[src/rtl/keypad_pkg.sv]
// keypad_pkg: key codes, keypad index map, operator map and entry states
package keypad_pkg;
   localparam logic [3:0] K_ADD = 4'd10;
   localparam logic [3:0] K_MUL = 4'd11;
   localparam logic [3:0] K_DIV = 4'd12;
   localparam logic [3:0] K_AND = 4'd13;
   localparam logic [3:0] K_OR  = 4'd14;
   localparam logic [3:0] K_EQ  = 4'd15;
   typedef enum logic [1:0] {ENTER_A, ENTER_B, RESULT} entry_state_t;
   function automatic logic [3:0] key_map(input logic [3:0] idx);
      case (idx)
         4'd0:  return 4'd1;
         4'd1:  return 4'd2;
         4'd2:  return 4'd3;
         4'd3:  return K_ADD;
         4'd4:  return 4'd4;
         4'd5:  return 4'd5;
         4'd6:  return 4'd6;
         4'd7:  return K_MUL;
         4'd8:  return 4'd7;
         4'd9:  return 4'd8;
         4'd10: return 4'd9;
         4'd11: return K_DIV;
         4'd12: return K_AND;
         4'd13: return 4'd0;
         4'd14: return K_OR;
         default: return K_EQ;
      endcase
   endfunction
   // operator codes 10..14 map onto do_opt 1..5 in the same order
   function automatic logic [2:0] op_map(input logic [3:0] code);
      return 3'(code - 4'd9);
   endfunction
endpackage

[src/rtl/keypad_scan.sv]
// keypad_scan: row scanning, column sync, frame code and debounced key events
module keypad_scan
   import keypad_pkg::*;
#(
   parameter int SCAN_DIV   = 1000,
   parameter int DEB_FRAMES = 4
) (
   input  logic       clk,
   input  logic       ac,
   input  logic [3:0] kp_col,
   output logic [3:0] kp_row,
   output logic       key_evt,
   output logic [3:0] key_code
);
   localparam int DW = $clog2(SCAN_DIV);
   localparam int SW = $clog2(DEB_FRAMES + 1);
   logic [3:0] col_m, col_s, pressed, hit_idx;
   logic [1:0] row, low_col;
   logic [DW-1:0] dwell;
   logic [SW-1:0] stab, stab_n;
   logic [4:0] prev, frame;
   logic hit, latched, sample, row_hit;
   assign kp_row = ~(4'b0001 << row);
   // frame is {valid, index}; "none" is all zeros so it compares cleanly
   always_comb begin
      sample  = dwell == DW'(SCAN_DIV - 1);
      pressed = ~col_s;
      low_col = pressed[0] ? 2'd0 : pressed[1] ? 2'd1 : pressed[2] ? 2'd2 : 2'd3;
      row_hit = !hit && |pressed;
      frame   = hit ? {1'b1, hit_idx} : |pressed ? {1'b1, row, low_col} : 5'd0;
      stab_n  = frame != prev ? SW'(1) : stab == SW'(DEB_FRAMES) ? stab : stab + SW'(1);
   end
   always_ff @(posedge clk) begin
      if (ac) begin
         col_m    <= 4'hF;
         col_s    <= 4'hF;
         row      <= '0;
         dwell    <= '0;
         hit      <= 1'b0;
         hit_idx  <= '0;
         prev     <= '0;
         stab     <= '0;
         latched  <= 1'b0;
         key_evt  <= 1'b0;
         key_code <= '0;
      end else begin
         col_m   <= kp_col;
         col_s   <= col_m;
         key_evt <= 1'b0;
         dwell   <= sample ? '0 : dwell + DW'(1);
         if (sample) begin
            row <= row + 2'd1;
            if (row == 2'd3) begin
               hit  <= 1'b0;
               prev <= frame;
               stab <= stab_n;
               if (stab_n == SW'(DEB_FRAMES)) begin
                  if (frame[4] && !latched) begin
                     key_evt  <= 1'b1;
                     key_code <= key_map(frame[3:0]);
                     latched  <= 1'b1;
                  end else if (!frame[4]) begin
                     latched <= 1'b0;
                  end
               end
            end else if (row_hit) begin
               hit     <= 1'b1;
               hit_idx <= {row, low_col};
            end
         end
      end
   end
endmodule

[src/rtl/keypad_entry.sv]
// keypad_entry: keypad front end assembling operands, operator and equals pulse
module keypad_entry
   import keypad_pkg::*;
#(
   parameter int SCAN_DIV   = 1000,
   parameter int DEB_FRAMES = 4,
   parameter int EQ_HOLD    = 4
) (
   input  logic       clk,
   input  logic       ac,
   input  logic [3:0] kp_col,
   output logic [3:0] kp_row,
   output logic [3:0] opt_a,
   output logic [3:0] opt_b,
   output logic [2:0] do_opt,
   output logic       equal_to,
   output logic       key_evt,
   output logic [3:0] key_code
);
   localparam int EW = $clog2(EQ_HOLD + 1);
   entry_state_t state, state_n;
   logic [3:0] a_n, b_n;
   logic [2:0] op_n;
   logic [7:0] acc_a, acc_b;
   logic [EW-1:0] eq_cnt, eq_n;
   logic is_digit, is_eq, eq_load;
   keypad_scan #(.SCAN_DIV(SCAN_DIV), .DEB_FRAMES(DEB_FRAMES)) u_scan (
      .clk      (clk),
      .ac       (ac),
      .kp_col   (kp_col),
      .kp_row   (kp_row),
      .key_evt  (key_evt),
      .key_code (key_code)
   );
   always_comb begin
      is_digit = key_code <= 4'd9;
      is_eq    = key_code == K_EQ;
      acc_a    = {4'd0, opt_a} * 8'd10 + {4'd0, key_code};
      acc_b    = {4'd0, opt_b} * 8'd10 + {4'd0, key_code};
      state_n  = state;
      a_n      = opt_a;
      b_n      = opt_b;
      op_n     = do_opt;
      eq_load  = 1'b0;
      if (key_evt) begin
         case (state)
            ENTER_A:
               if (is_digit) a_n = acc_a <= 8'd15 ? acc_a[3:0] : opt_a;
               else if (!is_eq) begin
                  op_n    = op_map(key_code);
                  b_n     = '0;
                  state_n = ENTER_B;
               end
            ENTER_B:
               if (is_digit) b_n = acc_b <= 8'd15 ? acc_b[3:0] : opt_b;
               else if (is_eq) begin
                  eq_load = 1'b1;
                  state_n = RESULT;
               end else op_n = op_map(key_code);
            RESULT:
               if (is_digit) begin
                  a_n     = key_code;
                  b_n     = '0;
                  op_n    = '0;
                  state_n = ENTER_A;
               end else if (is_eq) eq_load = 1'b1;
               else begin
                  op_n    = op_map(key_code);
                  b_n     = '0;
                  state_n = ENTER_B;
               end
            default: state_n = ENTER_A;
         endcase
      end
      eq_n = eq_load ? EW'(EQ_HOLD) : eq_cnt != '0 ? eq_cnt - EW'(1) : '0;
   end
   always_ff @(posedge clk) begin
      if (ac) begin
         state    <= ENTER_A;
         opt_a    <= '0;
         opt_b    <= '0;
         do_opt   <= '0;
         eq_cnt   <= '0;
         equal_to <= 1'b0;
      end else begin
         state    <= state_n;
         opt_a    <= a_n;
         opt_b    <= b_n;
         do_opt   <= op_n;
         eq_cnt   <= eq_n;
         equal_to <= eq_n != '0;
      end
   end
endmodule
[config.mk]
export PLATFORM = ihp-sg13g2
export DESIGN_NAME = keypad_entry
export DESIGN_NICKNAME = d
export VERILOG_FILES = /design/src/rtl/keypad_pkg.sv /design/src/rtl/keypad_scan.sv /design/src/rtl/keypad_entry.sv
export SDC_FILE = /design/constraint.sdc
export NUM_CORES = 1
export LEC_CHECK = 0
export BUFFER_PORTS_ARGS = -buffer_cell sg13g2_buf_2
export CAP_MARGIN = 25
export CORE_MARGIN = 35
export CORE_UTILIZATION = 35
export CTS_CLUSTER_SIZE = 5
export DETAILED_ROUTE_END_ITERATION = 8
export PLACE_DENSITY = 0.59
export SYNTH_ARGS = -nofsm -noshare
export SYNTH_HDL_FRONTEND = slang
export SYNTH_SLANG_ARGS = --single-unit
[constraint.sdc]
create_clock -name clk -period 2.57 [get_ports clk]
set_input_delay 0 -clock clk [delete_from_list [all_inputs] [get_ports clk]]
set_output_delay 0 -clock clk [all_outputs]
set_load 0.03 [all_outputs]
==> Word-level counts from Yosys, hierarchy flattened <==
Memory sizes are Yosys's and may differ from the RTL's. A register that Yosys moved wholly into a read port is not among the register bits.
Cells that the tools add are included.
{ "totals": {"output_inout_bits": 21, "mem_count": 1, "latch_bits": 0, "mem_bits_ro": 64, "ramBits": 0, "reg_bits": 52, "inputBits": 6} }
{ "classes": {"n_addsub": 7, "multipliers": 2, "n_div": 0, "n_reduce_logical": 25, "n_lt_le_gt_ge": 3, "muxes": 38, "bitwise": 5, "n_eq_ne": 18, "n_shift": 1} }
{ "mem_list": {"columns": ["name", "words", "word_bits", "read_ports", "rd_clocked_by_memory_dff", "write_ports", "line", "text"], "rows": [
  ["(name not given)", 16, 4, 1, 1, 0, "keypad_pkg.sv:11", "case (idx)"]
]} }
{ "op_table": {"columns": ["cell", "n"], "rows": [
  ["two-way mux 4 bit", 8],
  ["two-way mux 3 bit", 7],
  ["!= test 2 bit, second input constant", 10],
  ["adder 8 x 4 -> 8 bit", 2],
  ["<= comparator 8 x 4 -> 1 bit, second input constant", 2],
  ["multiplier 4 x 3 -> 7 bit, second input constant", 2],
  ["two-way mux 2 bit", 7],
  ["one-hot mux 4 bit (3 select lines)", 1],
  ["AND reduction 4 bit", 3],
  ["adder 10 x 1 -> 10 bit, second input constant", 1],
  ["== test 10 bit, second input constant", 1],
  ["two-way mux 1 bit", 10],
  ["two-way mux 5 bit", 2],
  ["AND reduction 5 bit", 2],
  ["nonzero test 3 bit", 3],
  ["inverter 4 bit", 2],
  ["one-hot mux 4 bit (2 select lines)", 1],
  ["OR reduction 4 bit", 2],
  ["== test 3 bit, second input constant", 2],
  ["one-hot mux 2 bit (3 select lines)", 1],
  ["one-hot mux 3 bit (2 select lines)", 1],
  ["AND reduction 3 bit", 2],
  ["nonzero test 2 bit", 3],
  ["OR reduction 2 bit", 3],
  ["14 further kinds", 21]
]} }

==> Logic depth before layout (Yosys ltp) <==
Gate-level depths: netlist of run 1.
{ "logic_depth": {"word_depth": 11, "mapped_depth": 9} }

==> Hierarchy <==
From an unflattened synthesis of run 1, not the netlist that was laid out.
{ "hier_totals": {"cells_unflattened": 360, "area_unflattened_um2": 5740.5} }
{ "modules_own_cells": {"columns": ["module", "n_inst", "area_each_um2", "seq_area_each_um2", "cells_per_inst"], "rows": [
  ["keypad_scan", 1, 3779.2, 1910.6, 229],
  ["keypad_entry", 1, 1961.3, 832.8, 131]
]} }

==> Worst setup path after synthesis of run 1 <==
OpenSTA, ideal clock, no wires.
{ "synth_timing": {"kind": "register to register", "startpoint": "register u_scan.col_s[0]", "endpoint": "register u_scan.key_code[1]", "path_slack_ns": 1.121, "stages_incl_launch_ff": 8, "arrival_ns": 1.324, "setup_ns": 0.125, "cell_sequence": "dfrbpq_1 nand4_1 a22oi_1 buf_1 xor2_1 nand4_1 nor4_1 nor3_1"} }
{ "synth_between": {"elab_chain_len": 8, "word_cells_on_any_way": 10, "cone_classes": "2 x eq/ne; 4 x mux; 1 x bitwise; 3 x reduce/logical"} }
{ "synth_lines": {"columns": ["element", "line", "text"], "rows": [
  ["from (decl)", "keypad_scan.sv:17", "logic [3:0] col_m, col_s, pressed, hit_idx;"],
  ["from (signal assigned)", "keypad_scan.sv:48", "col_s <= col_m;"],
  ["inverter 4 bit (*)", "keypad_scan.sv:27", "pressed = ~col_s;"],
  ["OR reduction 4 bit or two-way mux 2 bit (tied branches)", "keypad_scan.sv:30, keypad_scan.sv:28", null],
  ["two-way mux 5 bit (*) (2 in a row)", "keypad_scan.sv:30", "frame = hit ? {1'b1, hit_idx} : |pressed ? {1'b1, row, low_col} : 5'd0;"],
  ["!= test 5 bit", "keypad_scan.sv:31", "stab_n = frame != prev ? SW'(1) : stab == SW'(DEB_FRAMES) ? stab : stab + SW'(1);"],
  ["two-way mux 3 bit", "keypad_scan.sv:31", null],
  ["== test 3 bit", "keypad_scan.sv:57", "if (stab_n == SW'(DEB_FRAMES)) begin"],
  ["AND reduction 4 bit (no line)", null, null],
  ["to (decl)", "keypad_scan.sv:13", "output logic [3:0] key_code"]
]} }
Mark *: on every way between the ends. The rest lies on a longest branch, timed or not.
A chain may end at the register's enable or synchronous reset.

==> Worst setup path in the final report of run 1 <==
Ends and elaborated chain as after synthesis.

==> impl_metrics.tcl, run 1 <==
set metrics [dict create \
    cts_hold_buf 4 \
    clock_latency_ps 240 \
    drt-total-wl_um 9780 \
    grt.metal4_usage_pct 0 \
    path_class "flip-flop to flip-flop" \
    metal3_usage_pct 5.72 \
    rr_startpoint "u_scan.col_s[0]$_SDFF_PP1_" \
    grt_setup_unrepaired "no" \
    cp_common_cell "nand4_1" \
    worstRegToRegCells 6 \
    slew_viol_final 0 \
    drv_fanout 0 \
    p_switching_uw 231 \
    synthCells 360 \
    dr.first_iter.drc_count 99 \
    first_global_vias 2583 \
    path_cells "nand4_1 > a22oi_1 > xor2_1 > nand4_1 > nor4_1 > nor3_1" \
    status "complete, no violations" \
    areaGrowthSynthToFinish_pct 14.6 \
    wl_metal2_um 5140 \
    root_buffer "buf_4" \
    synth.area.top_cells "dfrbpq_1 49%, nor2_1 6.1%, a21oi_1 4.5%, xnor2_1 4.1%, o21ai_1 3.7%" \
    p_comb_share_pct 3.7 \
    first_pass_iters 4 \
    cts.clk_slew.worst_paths_ps 60 \
    fp-row-count 32 \
    wl_metal4_um 183 \
    finish.utilization_pct 42.0 \
    synth_top_cell_area_share_pct 48.8 \
    slowest_delay_ps 380 \
    synth_area_leader_cell "dfrbpq_1" \
    critPathSlowestCell "a22oi_1" \
    numCtsBuffers 9 \
    switching_share_pct 14.9 \
    busiest_layer "Metal2" \
    preCtsSetupSlack_ps 756 \
    fin_crit_sh_pct 72.7 \
    ys_types 31 \
    hold_violations 0 \
    post-route-min-period_ps 1870 \
    gp_congestion 0.489 \
    die_h_um 197 \
    grt_antenna_before_repair 0 \
    taps 0 \
    cts_setup_buffers 0 \
    ios 27 \
    drive_gt1_share_pct 8.39 \
    ys.flop_type "dfrbpq_1" \
    startpoint_type "flip-flop" \
    nFillCells 969 \
    ant_nets 0 \
    place_area_um2 6250 \
    p_leak_nw 573 \
    syn_area_um2 5620 \
    yosys_register_bits 56 \
    hp-start "ac" \
    routed-wl-metal3_um 4460 \
    synth_commonest_cells "56 x dfrbpq_1, 47 x nor2_1, 28 x a21oi_1" \
    min_path_type "input pin to flip-flop" \
    timing.final.ws_setup_ps 702 \
    fmax_mhz 535 \
    yosysWarnings 1 \
    cts-htree-levels 3 \
    start_util_pct 36.7 \
    multiInputGateArea_um2 2640 \
    end_kind "flip-flop" \
    fp.coreArea_um2 15300 \
    die_x_um 197 \
    cp-endpoint "u_scan.key_code[1]$_SDFFE_PP0P_" \
    grt_pass1_wl_um 15700 \
    setup_viol 0 \
    drc 0 \
    grt_use_metal2_pct 8.18 \
    path_depth 6 \
    hpwlAfterDp_um 7680 \
    cap_violations 0 \
    path_max_fanout 7 \
    num_antenna_cells 0 \
    crit_family "simple AND/OR/NAND/NOR gates" \
    layout.nets 461 \
    grt_overflow 0 \
    cp-startpoint "u_scan.col_s[0]$_SDFF_PP1_" \
    vias 2524 \
    viasPerCell 5.57 \
    critPathBufInv 0 \
    ys_seq_area_share_pct 48.8 \
    dieArea_um2 38700 \
    maxSlewHeadroom_pct 83.0 \
    power_frac_seq_pct 75.7 \
    power.internal_mw 1.32 \
    grt_max_degree 9 \
    yosysMostFrequentCell "dfrbpq_1" \
    tightest_slew_ps 426 \
    ir_drop_v 0.00303 \
    r2r-end "u_scan.key_code[1]$_SDFFE_PP0P_" \
    fin_worst_skew_ps 10.8 \
    cellPowerDensity_nw_per_um2 241 \
    crit_arrival_ps 1990 \
    cts.sinks 56 \
    cts.path.max_buffers 2 \
    wl_per_cell_um 21.6 \
    final_cell_area_um2 6440 \
    power_frac_clock_pct 20.6 \
    tritoncts "done" \
    portBuffers 26 \
    track_usage_pct 3.42 \
    seq_area_um2 2740 \
    cp.required_ps 2690 \
    ctsResizeCount 0 \
    setup_tns_ps 0 \
    r2r_slack_ps 700 \
    synth.avg_cell_area_um2 15.6 \
]
worst min path at each step:
stage | endpoint | slack, ps | cells after the start
2_1_floorplan | u_scan.col_m[0]$_SDFF_PP1_ | 110 | 1
3_3_place_gp | u_scan.col_m[2]$_SDFF_PP1_ | 170 | 2
3_5_place_dp | u_scan.col_m[1]$_SDFF_PP1_ | 170 | 2
4_1_cts | u_scan.hit_idx[1]$_SDFFE_PP0P_ | 30 | 3
5_1_grt | u_scan.hit_idx[1]$_SDFFE_PP0P_ | 40 | 3
6_report | u_scan.hit_idx[1]$_SDFFE_PP0P_ | 50 | 3
worst reg2reg max path, stage delays in order, from the launching register on:
cell      delay (ps)
dfrbpq_1         240
nand4_1          310
a22oi_1          380
xor2_1           200
nand4_1          330
nor4_1           220
nor3_1            70
registers in the layout (all words and copies together), names as in the netlist, 3 cells and up:
name and flops:
u_scan.hit_idx 4, do_opt 3, u_scan.col_m 4, u_scan.dwell 10, u_scan.prev 5, u_scan.stab 3
opt_b 4, u_scan.key_code 4, u_scan.col_s 4, eq_cnt 3, opt_a 4
power by group through the flow:
stage	Clock [mW]	Combinational (mW)	Sequential, mW
after floorplan	0	0.0413	1.19
after global placement	0	0.0528	1.19
after detailed placement	0	0.0529	1.19
after CTS	0.331	0.0570	1.18
after global routing	0.358	0.0651	1.17
final	0.320	0.0577	1.18
logic make-up (layout without fill, tap and decap cells):
family / count (synthesis) / count (layout) / share of synthesized area (%)
other: 1 / 56 / 0.129
muxes: 3 / 3 / 0.968
AOI/OAI and AO/OA: 70 / 70 / 12.2
xor gates and xnor gates: 27 / 27 / 6.97
DFF: 56 / 56 / 48.8
and+or+nand+nor: 168 / 168 / 26.9
buffers and inverters: 35 / 73 / 4.10
layout by cell type (no fill, tap or decap), types with 5 or more instances in the layout:
cell and instances:
nor2_1 47, o21ai_1 23, nand2b_1 19, or3_1 5
inv_1 15, a21oi_1 28, nand3b_1 6, nor2b_1 9
tiehi 56, nand4_1 6, buf_2 26, xor2_1 11
a22oi_1 14, or2_1 10, nand3_1 12, buf_4 9
nand2_1 21, dfrbpq_1 56, xnor2_1 16, buf_1 19
nor3_1 17
per-stage QoR:
stage	cells	total power [mW]	hold WS, ps
3_5_place_dp	440	1.25	168
2_1_floorplan	415	1.23	105
4_1_cts	453	1.56	34.5
3_3_place_gp	440	1.25	168
6_report	453	1.55	46.4
5_1_grt	453	1.60	40.4
area by class of cell:
class	instances	area share (%)
sequential	56	42.6
tie	56	6.31
inverter	15	1.27
clock buffer	9	2.03
multi-input combinational	268	41.0
timing repair buffer	49	6.81
metal layers:
metal | vias up | share of wire (%)
Metal5 | - | 0
Metal1 | 1408 | -
Metal3 | 28 | 46
Metal2 | 1088 | 52
Metal4 | 0 | 1.9
Note: power is estimated with default switching activity, not from simulation.
==> run 2, diff against run 1 <==
- PLACE_DENSITY: 0.59 -> 0.61
- clock period: 2.57 -> 1.5 ns (I/O delays scaled with it)
==> run 2 against run 1 <==
  * Fmax grew 31%
  * Flip-flop and latch count is the same
  * Register-to-register slack lost 630 ps
  * Via count grew 4.0%
  * Critical path type unchanged
  * Largest cell class unchanged
  * Largest power group unchanged
==> impl_metrics.tcl, run 2 (same netlist as run 1, synthesis figures left out) <==
set metrics [dict create \
    final_cell_area_um2 6580 \
    p_switching_uw 388 \
    fp-row-count 32 \
    post-route-min-period_ps 1430 \
    clock_latency_ps 240 \
    numCtsBuffers 9 \
    grt_pass1_wl_um 16100 \
    cts-htree-levels 3 \
    end_kind "flip-flop" \
    hpwlAfterDp_um 7670 \
    placed_cells 450 \
    cap_violations 0 \
    largest_reg_flops 10 \
    maxSlewHeadroom_pct 88.5 \
    path_max_fanout 5 \
    ios 27 \
    dieArea_um2 38700 \
    slew_viol_final 0 \
    portBuffers 26 \
    status "complete, no violations" \
    wl_metal2_um 5430 \
    cts.path.max_buffers 2 \
    die_h_um 197 \
    cellPowerDensity_nw_per_um2 404 \
    areaGrowthSynthToFinish_pct 16.9 \
    viasPerCell 5.63 \
    power_frac_clock_pct 20.3 \
    cts.clk_slew.worst_paths_ps 50 \
    fmax_mhz 699 \
    regMostFlops "u_scan.dwell" \
    setup_viol 0 \
    fin_worst_skew_ps 8.74 \
    p_leak_nw 565 \
    drc 0 \
    power.internal_mw 2.27 \
    fp.coreArea_um2 15300 \
    drv_fanout 0 \
    vias 2624 \
    cp.required_ps 1620 \
    routed-wl-metal3_um 4420 \
    root_buffer "buf_4" \
    grt_max_degree 9 \
    setup_tns_ps 0 \
    power_frac_seq_pct 75.8 \
    startpoint_type "flip-flop" \
    ir_drop_v 0.00712 \
    gp_congestion 0.486 \
    path_class "flip-flop to flip-flop" \
    wl_per_cell_um 21.4 \
    layoutNonFillerInstCount 466 \
    first_pass_iters 4 \
    min_path_type "input pin to flip-flop" \
    taps 0 \
    num_antenna_cells 0 \
    switching_share_pct 14.6 \
    fin_crit_sh_pct 95.4 \
    dr.first_iter.drc_count 82 \
    drive_gt1_share_pct 10.3 \
    grt_overflow 0 \
    first_global_vias 2642 \
    place_area_um2 6330 \
    final_cell_mix "56 x dfrbpq_1, 56 x tiehi, 47 x nor2_1" \
    cts.sinks 56 \
    tritoncts "done" \
    hold_violations 0 \
    tightest_slew_ps 287 \
    grt_antenna_before_repair 0 \
    largestRegisters "u_scan.dwell x10, u_scan.prev x5" \
    die_x_um 197 \
    fin_hold_ws_ps 55.4 \
    grt_setup_unrepaired "yes" \
    wl_metal4_um 102 \
    layout.nets 474 \
    track_usage_pct 3.48 \
    p_comb_share_pct 3.9 \
    start_util_pct 36.7 \
    crit_arrival_ps 1550 \
    ant_nets 0 \
    drt-total-wl_um 9970 \
]
-- run 2: layer usage --
layer | up-vias | global-route usage (%) | part of all wire [%]
Metal1 | 1432 | - | -
Metal3 | 36 | 5.52 | 44
Metal5 | - | 0 | 0.13
Metal2 | 1154 | 8.72 | 54
Metal4 | 2 | 0 | 1.0
-- run 2: what timing repair did --
item,CTS,global route
hold buffers,4,0
endpoints found under the setup margin,0,12
setup buffers,0,3
gates resized for setup,0,5
endpoints found under the hold margin,4,0
-- run 2: final timing paths --
check / to / cells past startpoint / start / slack (ps)
worst min-delay path: eq_cnt[0]$_SDFF_PP0_ / 3 / ac / 60
worst min register to register: eq_cnt[0]$_SDFF_PP0_ / 1 / eq_cnt[0]$_SDFF_PP0_ / 300
worst max-delay path: u_scan.key_code[1]$_SDFFE_PP0P_ / 6 / u_scan.dwell[6]$_SDFF_PP0_ / 70
worst max register to register: u_scan.key_code[1]$_SDFFE_PP0P_ / 6 / u_scan.dwell[6]$_SDFF_PP0_ / 70
-- run 2: metrics by stage --
stage	setup WS, ps	util, %	total power, mW
2_1_floorplan	50.8	-	2.11
3_3_place_gp	96.7	41.3	2.14
3_5_place_dp	62.6	41.3	2.14
4_1_cts	36.6	42.6	2.68
5_1_grt	-38.9	42.9	2.75
6_report	69.4	42.9	2.66
-- run 2: layout make-up --
type	instances	area, µm²
tie cells	56	406
repair buffers	62	544
inverters	15	81.6
multi-input cells	268	2670
flip-flops and latches	56	2740
clock buffers	9	131
fillers	965	8750
-- run 2: power by group through the flow --
| stage | combinational (mW) | sequential [mW] | clock, mW |
|---|---|---|---|
| 2_1_floorplan | 0.0707 | 2.04 | 0 |
| 3_3_place_gp | 0.0936 | 2.04 | 0 |
| 3_5_place_dp | 0.0930 | 2.05 | 0 |
| 4_1_cts | 0.100 | 2.01 | 0.567 |
| 5_1_grt | 0.117 | 2.01 | 0.618 |
| 6_report | 0.103 | 2.02 | 0.540 |
-- run 2: critical path, cell delays in order, from the launching register on --
cell	delay, ps
dfrbpq_1	220
nand4_1	200
nor4_2	150
nand4_1	250
or3_1	250
nor4_1	180
nor3_1	60
==> run 3, diff against run 2 <==
- PLACE_DENSITY: 0.61 -> not set
==> run 3 against run 2 <==
  * Non-clock buffer count unchanged
  * Worst hold slack improved by 240 ps
  * Utilization about the same
  * Cell area increased by 0.11%
  * Via count about the same
  * Largest power group unchanged
  * Sequential power about the same
  * Power decreased by 0.14%
  * Count of clock-buffer cells in the layout unchanged
  * Fmax increased by 2.3%
  * Global-route usage increased by 0.11 points
==> impl_metrics.tcl, run 3 (same netlist as run 1, synthesis figures left out) <==
set metrics [dict create \
    tritoncts "done" \
    layout_commonest_cell "tiehi" \
    hp-start "kp_col[3]" \
    hpwlAfterDp_um 7810 \
    slowest_delay_ps 220 \
    num_antenna_cells 0 \
    wl_per_cell_um 21.7 \
    ant_nets 0 \
    final_cell_mix "56 x tiehi, 54 x dfrbpq_1, 47 x nor2_1" \
    cts-htree-levels 3 \
    largestRegisters "u_scan.dwell x10, u_scan.prev x5" \
    first_pass_iters 4 \
    dieArea_um2 38700 \
    rr_startpoint "u_scan.hit$_SDFFE_PP0P_" \
    cts.clk_slew.worst_paths_ps 50 \
    min_path_cells 3 \
    taps 0 \
    startpoint_type "flip-flop" \
    tightest_slew_ps 290 \
    fin_crit_sh_pct 93.2 \
    hold_violations 0 \
    path_max_fanout 6 \
    cellPowerDensity_nw_per_um2 403 \
    worstRegToRegCells 7 \
    cts.sinks 56 \
    drt-total-wl_um 10100 \
    wl_metal4_um 118 \
    die_x_um 197 \
    status "complete, no violations" \
    cap_violations 0 \
    viasPerCell 5.63 \
    dr.first_iter.drc_count 91 \
    grt_overflow 0 \
    path_class "flip-flop to flip-flop" \
    largest_reg_flops 10 \
    grt_setup_unrepaired "no" \
    wl_metal2_um 5450 \
    finalPower_mw 2.65 \
    start_util_pct 36.7 \
    critPathSlowestCell "dfrbpq_1" \
    fp.coreArea_um2 15300 \
    clock_latency_ps 240 \
    vias 2623 \
    grt_max_degree 9 \
    die_h_um 197 \
    ios 27 \
    setup_tns_ps 0 \
    grt_antenna_before_repair 0 \
    cts.path.max_buffers 2 \
    fp-row-count 32 \
    root_buffer "buf_4" \
    cp-startpoint "u_scan.hit$_SDFFE_PP0P_" \
    gp_congestion 0.487 \
    end_kind "flip-flop" \
    regMostFlops "u_scan.dwell" \
    maxSlewHeadroom_pct 88.4 \
    path_cells "nand3b_1 > or3_1 > a221oi_1 > nand4_1 > buf_2 > nor4_1 > nor3_1" \
    routed-wl-metal3_um 4540 \
    post-route-min-period_ps 1400 \
    slew_viol_final 0 \
    fin_worst_skew_ps 8.04 \
    min_path_type "input pin to flip-flop" \
    portBuffers 26 \
    drc 0 \
    first_global_vias 2753 \
    layout.nets 474 \
    setup_viol 0 \
    drive_gt1_share_pct 10.5 \
    fmax_mhz 715 \
    ir_drop_v 0.00439 \
    crit_arrival_ps 1520 \
    numCtsBuffers 9 \
    grt_pass1_wl_um 16600 \
    drv_fanout 0 \
    areaGrowthSynthToFinish_pct 17.0 \
    track_usage_pct 3.59 \
    p_leak_nw 567 \
    cp.required_ps 1620 \
]
## run 3: timing repair
item	CTS	global route
pin swaps	0	3
endpoints found under the hold margin	4	2
hold buffers	4	1
gates cloned	0	0
setup buffers	0	1
gates resized for setup	1	6
setup endpoints to repair	3	9
## run 3: area by class of cell
| type | instances | area [µm²] |
|---|---|---|
| clock buffers | 9 | 131 |
| inverters | 15 | 81.6 |
| flip-flops and latches | 56 | 2750 |
| repair buffers | 62 | 559 |
| multi-input cells | 268 | 2660 |
| tie cells | 56 | 406 |
| fillers | 954 | 8750 |
## run 3: layer usage
metal / share of wire (%) / global-route usage [%] / vias up
Metal5: 0 / 0 / -
Metal4: 1.2 / 0 / 0
Metal3: 45 / 6.00 / 29
Metal2: 54 / 8.60 / 1164
Metal1: - / - / 1430
## run 3: report_power, final
part / switching [mW] / internal, mW / total, mW
clock: 0.310 / 0.222 / 0.533
sequential: 0.00752 / 2.01 / 2.02
combinational: 0.0641 / 0.0415 / 0.106
## run 3: per-stage QoR
stage,cell area (µm²),hold slack [ps],util [%],instances,setup WS [ps]
3_5_place_dp,6330,168,41.3,451,3.86
2_1_floorplan,6020,105,-,415,50.8
5_1_grt,6580,276,42.9,466,2.51
3_3_place_gp,6330,166,41.3,451,16.2
6_report,6580,293,42.9,466,102
4_1_cts,6540,0.0795,42.6,464,12.2
## run 3: worst max-delay path, delay by kind of cell (launching register included)
family / cells / cell delay (ps)
AND/OR/NAND/NOR: 5 / 730
flip-flops: 1 / 220
AO/OA/AOI/OAI: 1 / 180
buffers and inverters: 1 / 140
## run 3: path summary, 6_finish.rpt
path	endpoint	slack, ps
worst max-delay path	u_scan.key_code[1]$_SDFFE_PP0P_	100
worst min-delay path	u_scan.col_m[3]$_SDFF_PP1_	290
worst max register to register	u_scan.key_code[1]$_SDFFE_PP0P_	100
worst min register to register	u_scan.col_s[3]$_SDFF_PP1_	300
